--- config.mk ---
export PLATFORM = ihp-sg13g2
export DESIGN_NAME = approx_adder_pipe_eval
export DESIGN_NICKNAME = d
export VERILOG_FILES = /design/src/rtl/approx_adder_pipe_eval.sv
export SDC_FILE = /design/constraint.sdc
export NUM_CORES = 1
export LEC_CHECK = 0
export ABC_CLOCK_PERIOD_IN_PS = 3000
export BUFFER_PORTS_ARGS = -buffer_cell sg13g2_buf_2
export CORE_UTILIZATION = 48
export CTS_BUF_LIST = sg13g2_buf_2
export DETAILED_ROUTE_END_ITERATION = 10
export HOLD_SLACK_MARGIN = 0.06
export PLACE_DENSITY = 0.78
export SLEW_MARGIN = 20
export SYNTH_ARGS = -nofsm -noshare
export SYNTH_HDL_FRONTEND = slang
export SYNTH_SLANG_ARGS = --single-unit
--- constraint.sdc ---
create_clock -name clk -period 3 [get_ports clk]
set_input_delay 0.15 -clock clk [delete_from_list [all_inputs] [get_ports clk]]
set_output_delay 0.15 -clock clk [all_outputs]
set_load 0.03 [all_outputs]
--- src/rtl/approx_adder_pipe_eval.sv ---
// rtl/approx_adder_pipe_eval.sv - pipelined approximate adder with on-line error statistics
module approx_adder_pipe_eval #(
  parameter int W     = 16,
  parameter int KW    = 5,
  parameter int CNT_W = 32,
  parameter int ACC_W = 40
) (
  input  logic             clk,
  input  logic             rst_n,
  input  logic             in_valid,
  output logic             in_ready,
  input  logic [W-1:0]     in_a,
  input  logic [W-1:0]     in_b,
  input  logic [1:0]       in_mode,
  input  logic [KW-1:0]    in_keep,
  output logic             out_valid,
  input  logic             out_ready,
  output logic [W:0]       out_sum,
  output logic [W:0]       out_exact,
  input  logic             clear,
  output logic [CNT_W-1:0] st_samples,
  output logic [CNT_W-1:0] st_errcnt,
  output logic [ACC_W-1:0] st_errsum,
  output logic [W:0]       st_errmax
);

  localparam int RW = W + 1;
  localparam logic [KW-1:0] KEEP_MAX = KW'(RW);

  logic          s1_valid;
  logic [W-1:0]  s1_a;
  logic [W-1:0]  s1_b;
  logic [1:0]    s1_mode;
  logic [KW-1:0] s1_keep;
  logic [RW-1:0] s2_err;

  logic          s2_en;
  logic          accept;
  logic          retire;
  logic [KW-1:0] keep_c;
  logic [KW-1:0] t;
  logic [RW-1:0] exact;
  logic [RW-1:0] mask;
  logic [RW-1:0] approx;
  logic [ACC_W:0] errsum_next;

  // S2 can take a new beat when it is empty or its current beat retires this cycle
  assign s2_en    = !out_valid || out_ready;
  // S1 only blocks when it is full and cannot drain into a stalled S2
  assign in_ready = !(s1_valid && !s2_en);
  assign accept   = in_valid && in_ready;
  assign retire   = out_valid && out_ready;

  // Clamp keep into 1..W+1 at capture so the datapath only ever sees legal values
  always_comb begin
    keep_c = in_keep;
    if (in_keep == '0) begin
      keep_c = KW'(1);
    end else if (in_keep > KEEP_MAX) begin
      keep_c = KEEP_MAX;
    end
  end

  // Approximate sum from the S1 beat: t low bits are dropped or computed without carry
  always_comb begin
    t      = KEEP_MAX - s1_keep;
    exact  = {1'b0, s1_a} + {1'b0, s1_b};
    mask   = ~((RW'(1) << t) - RW'(1));
    approx = exact;
    case (s1_mode)
      2'd1:    approx = exact & mask;
      2'd2:    approx = (({1'b0, s1_a} >> t) + ({1'b0, s1_b} >> t)) << t;
      default: approx = exact;
    endcase
  end

  // Stage 1: operand and per-beat config capture
  always_ff @(posedge clk or negedge rst_n) begin
    if (!rst_n) begin
      s1_valid <= 1'b0;
      s1_a     <= '0;
      s1_b     <= '0;
      s1_mode  <= '0;
      s1_keep  <= KEEP_MAX;
    end else if (in_ready) begin
      s1_valid <= in_valid;
      if (accept) begin
        s1_a    <= in_a;
        s1_b    <= in_b;
        s1_mode <= in_mode;
        s1_keep <= keep_c;
      end
    end
  end

  // Stage 2: result register, held stable while stalled downstream
  always_ff @(posedge clk or negedge rst_n) begin
    if (!rst_n) begin
      out_valid <= 1'b0;
      out_sum   <= '0;
      out_exact <= '0;
      s2_err    <= '0;
    end else if (s2_en) begin
      out_valid <= s1_valid;
      if (s1_valid) begin
        out_sum   <= approx;
        out_exact <= exact;
        s2_err    <= exact - approx;
      end
    end
  end

  assign errsum_next = {1'b0, st_errsum} + (ACC_W + 1)'(s2_err);

  // Saturating statistics, updated on retire; clear takes priority over a same-cycle retire
  always_ff @(posedge clk or negedge rst_n) begin
    if (!rst_n) begin
      st_samples <= '0;
      st_errcnt  <= '0;
      st_errsum  <= '0;
      st_errmax  <= '0;
    end else if (clear) begin
      st_samples <= '0;
      st_errcnt  <= '0;
      st_errsum  <= '0;
      st_errmax  <= '0;
    end else if (retire) begin
      if (st_samples != '1) begin
        st_samples <= st_samples + CNT_W'(1);
      end
      if ((s2_err != '0) && (st_errcnt != '1)) begin
        st_errcnt <= st_errcnt + CNT_W'(1);
      end
      st_errsum <= errsum_next[ACC_W] ? '1 : errsum_next[ACC_W-1:0];
      if (s2_err > st_errmax) begin
        st_errmax <= s2_err;
      end
    end
  end

endmodule

[Word-level counts from Yosys, hierarchy flattened]
Cells that the tools add are included.
Operators by class
  add/sub/neg operators: 8
  order comparisons: 2
  eq/ne operators: 4
  shift operators: 4
  muxes and demuxes: 15
  bitwise gates (word level): 3
  reduce and logical (&&, ||, !) cells: 19
Operators by type and width (count)
  $mux 32: 6
  $mux 40: 3
  $add 32x1->32 const B: 2
  $ne 32x32->1 const B: 2
  $mux 17: 3
  $add 40x17->41: 1
  $pmux 17 s2: 1
  $shr 16x5->17: 2
  $add 16x16->17: 1
  $add 17x17->17: 1
  $and 17x17->17: 1
  $gt 17x17->1: 1
  $not 17->17: 1
  $reduce_bool 17->1: 1
  $shl 1x5->17 const A: 1
  $shl 17x5->17: 1
  $sub 17x17->17: 1
  $sub 17x2->17 const B: 1
  $mux 5: 2
  $reduce_and 2->1: 5
  $reduce_bool 2->1: 4
  $gt 5x5->1 const B: 1
  $logic_not 5->1: 1
  $sub 5x5->5 const A: 1
  other kinds (6): 11
Word-level totals
  flip-flop bits (word level): 213
  input bits: 44
  output and inout bits: 157
  word-level logic and storage cells: 68

[Logic depth before layout (Yosys ltp)]
Gate-level depths: netlist of run 1.
  depth after elaboration: 7
  gate-level depth with buffers: 24

[Worst setup path after synthesis of run 1]
Ideal clock, no wire load.
  path kind: register to register
  from: register s1_keep[1]
  to: register s2_err[10]
  setup time: 0.118 ns
  arrival time: 2.614 ns
  setup slack: 0.268 ns
  cell stages (with the launch flop): 21
  path buffers: 6
  period minus slack after synthesis: 2.732 ns
  cells stage by stage: dfrbpq_1 > buf_4 > buf_8 > buf_4 > buf_2 > mux2_1 > mux4_1 > a22oi_1 > buf_1 > nor2_1 > nor3_1 > a221oi_1 > xor2_1 > a221oi_1 > buf_2 > nand2b_1 > nand2_2 > a221oi_1 > mux2_1 > a21oi_1 > mux2_1
Between the ends
  cells in the longest elaborated chain, start to end: 7
RTL lines
  from (decl): RTL line 34  | logic [KW-1:0] s1_keep;
  from (signal assigned): RTL line 91  | s1_keep <= keep_c;
  $sub 5x5->5 *: RTL line 66  | t = KEEP_MAX - s1_keep;
  branches (longest 4 deep; another with $add 17x17->17)
  $pmux 17 s2 *: RTL line 70  | case (s1_mode)
  $sub 17x17->17 *: RTL line 108  | s2_err <= exact - approx;
  to (signal assigned): RTL line 108
  to (decl): RTL line 35  | logic [RW-1:0] s2_err;
Mark *: on every way between the ends.
A chain may end at the register's enable or synchronous reset.

[Worst setup path after layout of run 1]
Same ends and word-level chain as after synthesis.

==> flow_summary.ini, run 1 <==
[setup_path]
crit_required_ns = 3.33
slowest_delay_ns = 0.26
reg2reg_setup_slack_ns = 0.006
crit_slowest_cell = dfrbpq_2
worst_setup_path_start_kind = flip-flop
path_class = reg2reg
path_cells = buf_1, xnor2_1, buf_2, and4_1, a22oi_1, and2_1, o21ai_1, inv_1, a221oi_1, xor2_1, a221oi_1, buf_1, nand2b_1, nand2_2, a221oi_1, mux2_1, a21oi_1, mux2_1
worstPathArrival_ns = 3.33
path_max_fanout = 7
critPathMostFrequentCell = a221oi_1
cp-end-kind = flip-flop

[cts]
cts_inserted_buffers = 58
clock_latency_ns = 0.52
clock_sinks = 213
cts.path.max_buffers = 3
cts_tree = done
clk_pin_slew_ns = 0.06
root_buffer = buf_2
htree_levels = 3

[floorplanning]
tapCellCount = 0
rows = 64
die_area_mm2 = 0.0781
start_util = 0.486
core_area_mm2 = 0.0590
dieHeight_um = 279
die-width_um = 279
ioPinCount = 201

[routing]
drt_wl_total_um = 70500
post-route-drc-count = 0
routedWlPerCell_um = 29.7
final_antenna_net_count = 0
wirelength_metal2_um = 33400
drt-initial-drc-count = 1370
drt_pass1_iterations = 5
dr_wl_metal3_um = 31100
via_count = 15800
routed-wl-metal4_um = 5850
viasPerCell = 6.66

[layout]
fillers = 3197
seqCellArea_mm2 = 0.0104
nNetsFinal = 2380
drive_gt1_frac = 0.149
post-route-util = 0.554
multi_input_area_mm2 = 0.0160
diodes = 0
final_cell_area_mm2 = 0.0327
area_growth_pct = 14.0

[grt]
grt_pass1_wl_um = 105000
grt_usage = 0.113
grt_overflow = 0
grt_max_degree = 9
first_global_vias = 15000
antenna_found_initial = 1

[sta]
min_period_ns = 2.99
slew-limit-headroom = 0.818
period_share = 0.998
maxSlewViolCount = 0
setup_viol = 0
worst_slew_pin_slew_ns = 0.457
hold_violations = 0
rsz0062_at_grt = true
fin_worst_skew_ns = 0.0801
drv_fanout = 0
fmax_ghz = 0.334

[logic_synthesis]
synth_simple_gate_area_share = 0.222
synth_ff_type = dfrbpq_1
synth_xor_area_frac = 0.0703
ys_warn_count = 1
synth_comb_area_leader = simple AND/OR/NAND/NOR gates
synthTopCellsByArea = dfrbpq_1 36%, mux2_1 8.0%, buf_1 5.1%
seq_area_frac_synth = 0.364
synth_cell_types = 34
synth.cell_area_mm2 = 0.0287
synth_top_area_cell = dfrbpq_1
postSynthNetCount = 2003
synth_compound_area_frac = 0.143
synth_mux_area_frac = 0.120
ys_top_cells_by_count = 213 x dfrbpq_1, 201 x buf_1, 175 x nand2_1, 175 x nor2_1, 145 x o21ai_1
synth.top_cell.area_share = 0.364
synthCells = 1959
avgSynthCellArea_um2 = 14.6
synth_seq_cells = 213
yosysMostFrequentCell = dfrbpq_1

[placed_design]
dp_hpwl_um = 55500
dpl-instance-area_mm2 = 0.0306
port_buffers = 200
gp_congestion = 0.566

[pwr]
ir_drop_v = 0.00796
power_density_mw_per_mm2 = 314
p_leak_nw = 1830

[flow_run]
max_cap_viol_count = 0

[status]
status = finished clean

[min_path]
min_path_type = in2reg
stage by stage:
stage	TNS (ns)	hold WS [ns]	power (mW)	setup WS, ns	std cells
6_report	0	0.175	10.3	0.00578	2373
5_1_grt	-1.78	0.135	10.8	-0.172	2373
4_1_cts	0	0.0909	10.0	0.0320	2320
3_5_place_dp	0	0.276	8.85	0.0497	2180
3_3_place_gp	0	0.272	8.74	0.133	2180
2_1_floorplan	0	0.247	7.60	0.268	1959
sequential cells by signal, indices dropped and copies added, names as in the netlist:
name and count:
st_errmax 17, st_errsum 40, s1_b 16, out_valid 1
out_exact 17, s2_err 17, s1_mode 2, st_errcnt 32
st_samples 32, s1_valid 1, out_sum 17, s1_a 16
s1_keep 5
final cells by class:
cell class | count | area share
Clock buffer | 65 | 0.0180
Clock inverter | 32 | 0.00577
Inverter | 71 | 0.0119
Multi-Input combinational cell | 1433 | 0.491
Sequential cell | 213 | 0.319
Timing Repair Buffer | 559 | 0.154
critical path: cells and delay by family, from the launching register on:
| kind | cells | cell delay [ns] |
|---|---|---|
| xor gates and xnor gates | 2 | 0.32 |
| AOI/OAI and AO/OA | 6 | 0.97 |
| and+or+nand+nor | 4 | 0.45 |
| muxes | 2 | 0.31 |
| DFF | 1 | 0.26 |
| buffers and inverters | 4 | 0.50 |
final timing paths:
path                            start            end  cells after the start
setup / recovery           s1_keep[1]     s2_err[10]                     18
hold / removal             in_keep[4]     s1_keep[4]                      3
setup reg to reg           s1_keep[1]     s2_err[10]                     18
hold reg to reg            out_sum[4]     out_sum[4]                      2
max in group asynchronous       rst_n  st_errcnt[10]                      6
min in group asynchronous       rst_n  st_errsum[31]                      3
cells in the final DEF (no fill, tap or decap), types with 26 or more instances in the layout:
cell	instances
xor2_1	52
buf_1	269
nand2b_1	44
nand4_1	27
mux4_1	30
a22oi_1	32
a21o_1	47
or2_1	26
inv_1	95
nor2_1	171
nand3_1	68
xnor2_1	87
a21oi_1	123
nor3_1	61
and2_1	62
buf_2	295
nand2_1	174
o21ai_1	145
a221oi_1	42
dlygate4sd3_1	44
dfrbpq_1	207
mux2_1	126
layer usage:
metal   track usage  up-vias  part of all wire
Metal2        0.271     7312              0.47
Metal1            -     7684                 -
Metal5            0        -            0.0015
Metal4      0.00954       16             0.083
Metal3        0.179      801              0.44
what timing repair did:
| action | 4_1_cts | 5_1_grt |
|---|---|---|
| pin swaps | 0 | 48 |
| setup endpoints to repair | 5 | 23 |
| hold buffers | 43 | 1 |
| setup buffers | 0 | 52 |
| hold endpoints to repair | 57 | 2 |
| gates resized for setup | 1 | 60 |
cell families (layout without fill, tap and decap cells):
group                     Yosys count  after routing
buffers and inverters             313            727
DFF                               213            213
AOI/OAI and AO/OA                 400            400
xor gates and xnor gates          139            139
muxes                             156            156
and+or+nand+nor                   738            738
where the power goes:
part	internal [mW]	switching (mW)	total, mW
Combinational	1.73	2.47	4.20
Sequential	4.45	0.388	4.84
Clock	0.459	0.769	1.23
Note: power is estimated with default switching activity, not from simulation.
==> inputs of run 2 (changes only) <==
--- a/config.mk
+++ b/config.mk
@@ -11,7 +11,7 @@
 export CTS_BUF_LIST = sg13g2_buf_2
 export DETAILED_ROUTE_END_ITERATION = 10
 export HOLD_SLACK_MARGIN = 0.06
-export PLACE_DENSITY = 0.78
+export PLACE_DENSITY = 0.67
 export SLEW_MARGIN = 20
 export SYNTH_ARGS = -nofsm -noshare
 export SYNTH_HDL_FRONTEND = slang
==> flow_summary.ini, run 2 (synthesis gave the netlist of run 1 again) <==
[status]
status = finished clean

[layout]
nNetsFinal = 2388
drive_gt1_frac = 0.150
reg_top3 = st_errsum: 40 flops, st_errcnt: 32 flops, st_samples: 32 flops
post-route-util = 0.557
largest_reg_flops = 40
most-common-layout-cells = 296 x buf_2, 268 x buf_1, 209 x dfrbpq_1
area_growth_pct = 14.5
diodes = 0
layout_commonest_cell = buf_2
top_register = st_errsum

[floorplanning]
start_util = 0.486
die-width_um = 279
die_area_mm2 = 0.0781
tapCellCount = 0
core_area_mm2 = 0.0590
rows = 64
ioPinCount = 201
dieHeight_um = 279

[sta]
period_share = 0.997
worst_slew_pin_slew_ns = 0.439
min_period_ns = 2.99
drv_fanout = 0
setup_viol = 0
slew-limit-headroom = 0.825
rsz0062_at_grt = true
fmax_ghz = 0.334
finalWorstSetupSlack_ns = 0.00987
maxSlewViolCount = 0
fin_worst_skew_ns = 0.0399
hold_violations = 0

[routing]
post-route-drc-count = 0
drt_wl_total_um = 69700
drt-initial-drc-count = 1185
drt_pass1_iterations = 5
dr_wl_metal3_um = 32900
wirelength_metal2_um = 32800
highest_layer = Metal5
final_antenna_net_count = 0
routedWlPerCell_um = 29.3
routed-wl-metal4_um = 3770
via_count = 15600
viasPerCell = 6.54

[cts]
clk_pin_slew_ns = 0.06
htree_levels = 3
cts_tree = done
root_buffer = buf_2
cts_inserted_buffers = 61
cts.path.max_buffers = 3
clock_latency_ns = 0.47
clock_sinks = 213

[placed_design]
port_buffers = 200
pre_cts_ws_ns = 0.0127
gp_congestion = 0.566
dp_hpwl_um = 55600

[setup_path]
reg2reg_setup_slack_ns = 0.01
worstPathArrival_ns = 3.29
path_max_fanout = 7
worstRegToRegCells = 19
crit_path_end = s2_err[14]
startpoint = s1_keep[1]
worst_setup_path_start_kind = flip-flop
r2r_end = s2_err[14]
path_class = reg2reg
cp-end-kind = flip-flop
crit_required_ns = 3.30
r2r-start = s1_keep[1]

[grt]
grt_overflow = 0
grt_usage = 0.113
antenna_found_initial = 1
grt_max_degree = 9
first_global_vias = 15100
grt_pass1_wl_um = 105000

[flow_run]
max_cap_viol_count = 0

[pwr]
power_density_mw_per_mm2 = 313
p_leak_nw = 1800
ir_drop_v = 0.00625

[min_path]
min_path_type = in2reg
==> run 2: how the worst min path moves through the flow <==
stage                     slack [ns]  cells after the start      endpoint         from
final                           0.24                      3      s1_b[14]     in_b[14]
after floorplan                 0.25                      0  out_exact[0]        rst_n
after global routing            0.17                      3      s1_b[13]     in_b[13]
after detailed placement        0.28                      2   out_sum[10]  out_sum[10]
after global placement          0.27                      2    out_sum[2]   out_sum[2]
after CTS                       0.20                      3    s1_keep[4]   in_keep[4]
==> run 2: stage by stage <==
stage               power (mW)  area (um2)  std cells  hold slack, ns  TNS (ns)
global placement          8.79       30700       2192           0.274         0
floorplan                 7.60       28700       1959           0.247         0
detailed placement        8.86       30700       2192           0.277         0
global route              10.8       32800       2380           0.166    -0.841
finish                    10.3       32800       2380           0.235         0
CTS                       10.1       32200       2336           0.197         0
==> run 2: power breakdown <==
part	switching [mW]	total, mW	internal (mW)
combinational	2.46	4.23	1.77
clock	0.741	1.20	0.460
sequential	0.383	4.84	4.46
total	3.58	10.3	6.69
==> run 2: final cells by class <==
type / count / area, um2
repair buffers: 564 / 5180
flip-flops and latches: 213 / 10400
multi-input cells: 1433 / 16000
inverters: 71 / 390
clock buffers: 65 / 590
clock inverters: 34 / 198
fillers: 3324 / 26200
==> run 2: worst max-delay path, stage by stage (launching register included) <==
cell and delay (ns):
dfrbpq_2 0.22, buf_8 0.10, buf_16 0.08, nor4_2 0.18
a21oi_2 0.08, nor4_2 0.18, nand4_1 0.20, buf_1 0.13
a221oi_1 0.28, nor3_1 0.14, xnor2_1 0.12, o21ai_1 0.18
buf_1 0.14, a21oi_1 0.13, and2_1 0.12, a221oi_1 0.13
a21oi_2 0.11, buf_2 0.11, a21o_1 0.11, o21ai_1 0.08
==> run 2: what timing repair did <==
item | in CTS | in global routing
gates resized for setup | 0 | 62
hold buffers | 45 | 0
pin swaps | 1 | 51
endpoints found under the hold margin | 53 | 0
endpoints found under the setup margin | 1 | 49
setup buffers | 0 | 44
==> run 2: layer usage <==
layer | vias to the layer above | GRT usage
Metal5 | - | 0.000669
Metal4 | 37 | 0.00353
Metal3 | 594 | 0.192
Metal2 | 7224 | 0.261
Metal1 | 7702 | -
==> inputs of run 3 (changes only) <==
--- a/config.mk
+++ b/config.mk
@@ -7,10 +7,12 @@
 export LEC_CHECK = 0
 export ABC_CLOCK_PERIOD_IN_PS = 3000
 export BUFFER_PORTS_ARGS = -buffer_cell sg13g2_buf_2
+export CAP_MARGIN = 20
 export CORE_UTILIZATION = 48
 export CTS_BUF_LIST = sg13g2_buf_2
 export DETAILED_ROUTE_END_ITERATION = 10
 export HOLD_SLACK_MARGIN = 0.06
+export MAX_ROUTING_LAYER = Metal4
 export PLACE_DENSITY = 0.67
 export SLEW_MARGIN = 20
 export SYNTH_ARGS = -nofsm -noshare
==> constraint.sdc (replaced) <==
create_clock -name clk -period 3 [get_ports clk]
set_input_delay 0.15 -clock clk [delete_from_list [all_inputs] [get_ports clk]]
set_output_delay 0.15 -clock clk [all_outputs]
set_load 0.01 [all_outputs]
==> flow_summary.ini, run 3 (synthesis gave the netlist of run 1 again) <==
[sta]
slew-limit-headroom = 0.829
fin_hold_ws_ns = 0.213
fin_worst_skew_ns = 0.0532
worst_slew_pin_slew_ns = 0.430
fmax_ghz = 0.334
min_period_ns = 2.99
fin_tns_setup_ns = 0
hold_violations = 0
finalWorstSetupSlack_ns = 0.00943
rsz0062_at_grt = true
setup_viol = 0
drv_fanout = 0
period_share = 0.997
maxSlewViolCount = 0

[setup_path]
critPathMostFrequentCell = buf_1
cp-end-kind = flip-flop
crit_slowest_cell = a221oi_1
crit_required_ns = 3.31
worst_setup_path_start_kind = flip-flop
path_class = reg2reg
worstPathArrival_ns = 3.30
crit_buf_inv = 8
path_cells = buf_1, buf_1, xnor2_1, buf_4, buf_2, nand2_1, nand4_1, a221oi_1, nor3_1, o21ai_1, buf_4, buf_1, nand2_1, mux2_1, nor2b_1, nor2_1, a21o_1, nand4_1, buf_2, buf_1, a21oi_1, a21o_1, o21ai_1
slowest_delay_ns = 0.23
path_max_fanout = 8
cp_top_family = buffers and inverters
reg2reg_setup_slack_ns = 0.009

[layout]
seqCellArea_mm2 = 0.0104
layout_commonest_cell = buf_2
multi_input_area_mm2 = 0.0160
nNetsFinal = 2383
top_register = st_errsum
fin_cells = 2374
fillers = 3341
most-common-layout-cells = 290 x buf_2, 272 x buf_1, 209 x dfrbpq_1
reg_top3 = st_errsum: 40 flops, st_errcnt: 32 flops, st_samples: 32 flops
largest_reg_flops = 40
drive_gt1_frac = 0.147
post-route-util = 0.554
area_growth_pct = 14.0

[routing]
via_count = 15600
drt_wl_total_um = 70300
post-route-drc-count = 0
final_antenna_net_count = 0
viasPerCell = 6.55
drt-initial-drc-count = 1218
routedWlPerCell_um = 29.6
drt_pass1_iterations = 5

[pwr]
power_density_mw_per_mm2 = 307
ir_drop_v = 0.00603
p_leak_nw = 1800

[placed_design]
gp_congestion = 0.708
dpl.cell_count = 2190
pre_cts_ws_ns = -0.0734
dp_hpwl_um = 55800
port_buffers = 200

[min_path]
min_path_type = in2reg

[floorplanning]
die-width_um = 279
dieHeight_um = 279
core_area_mm2 = 0.0590
ioPinCount = 201
rows = 64
die_area_mm2 = 0.0781
start_util = 0.486
tapCellCount = 0

[grt]
first_global_vias = 15400
grt_max_degree = 9
grt_usage = 0.158
antenna_found_initial = 1
grt_pass1_wl_um = 107000
grt_overflow = 0

[cts]
htree_levels = 3
clock_sinks = 213
cts_tree = done
clk_pin_slew_ns = 0.06
root_buffer = buf_2
cts_inserted_buffers = 61
cts.path.max_buffers = 3
clock_latency_ns = 0.47

[flow_run]
max_cap_viol_count = 0

[status]
status = finished clean
-- run 3: cell count changes in the layout (fill, tap and decap cells not counted), sizes merged --
cell / before / now
inv: 105 / 103
antennanp: 0 / 1
buf: 584 / 579
-- run 3: worst reg2reg max path: stages (launching register included) --
cell	delay (ns)
dfrbpq_2	0.22
buf_1	0.09
buf_1	0.08
xnor2_1	0.12
buf_4	0.11
buf_2	0.11
nand2_1	0.07
nand4_1	0.20
a221oi_1	0.23
nor3_1	0.08
o21ai_1	0.08
buf_4	0.17
buf_1	0.08
nand2_1	0.09
mux2_1	0.18
nor2b_1	0.08
nor2_1	0.13
a21o_1	0.15
nand4_1	0.12
buf_2	0.11
buf_1	0.09
a21oi_1	0.08
a21o_1	0.09
o21ai_1	0.06
-- run 3: final timing paths --
path                       cells past startpoint             to        from
min in group asynchronous                      2   st_errsum[3]       rst_n
max                                           23     s2_err[15]  s1_keep[1]
min                                            3  st_errsum[18]       clear
max in group asynchronous                      6  st_samples[1]       rst_n
min reg2reg                                    2     out_sum[2]  out_sum[2]
max reg2reg                                   23     s2_err[15]  s1_keep[1]
-- run 3: final cells by class --
class                           instances  area share
Multi-Input combinational cell       1433       0.490
Sequential cell                       213       0.319
Timing Repair Buffer                  559       0.155
Clock buffer                           65      0.0180
Inverter                               71      0.0119
Clock inverter                         32     0.00582
Antenna cell                            1    0.000166
-- run 3: per-stage QoR --
stage	cell area (um2)	total power [mW]
after detailed placement	30700	8.64
after global placement	30700	8.56
final	32700	10.0
after global routing	32700	10.6
after floorplan	28700	7.39
after CTS	32200	9.86
-- run 3: what timing repair did --
action / 4_1_cts / 5_1_grt
gates cloned: 0 / 0
endpoints found under the hold margin: 58 / 0
pin swaps: 4 / 39
setup buffers: 6 / 36
setup endpoints to repair: 15 / 52
hold buffers: 45 / 0
resized for setup: 3 / 52
-- run 3: where the power goes --
group	internal, mW	switching [mW]	total [mW]
clock network	0.460	0.762	1.22
registers	4.46	0.395	4.85
logic	1.73	2.24	3.97
total	6.65	3.40	10.0
-- run 3: per-layer routing --
metal	track usage	wire length (um)
Metal2	0.268	33300
Metal3	0.192	33000
Metal4	0.00585	3970
Metal5	-	0
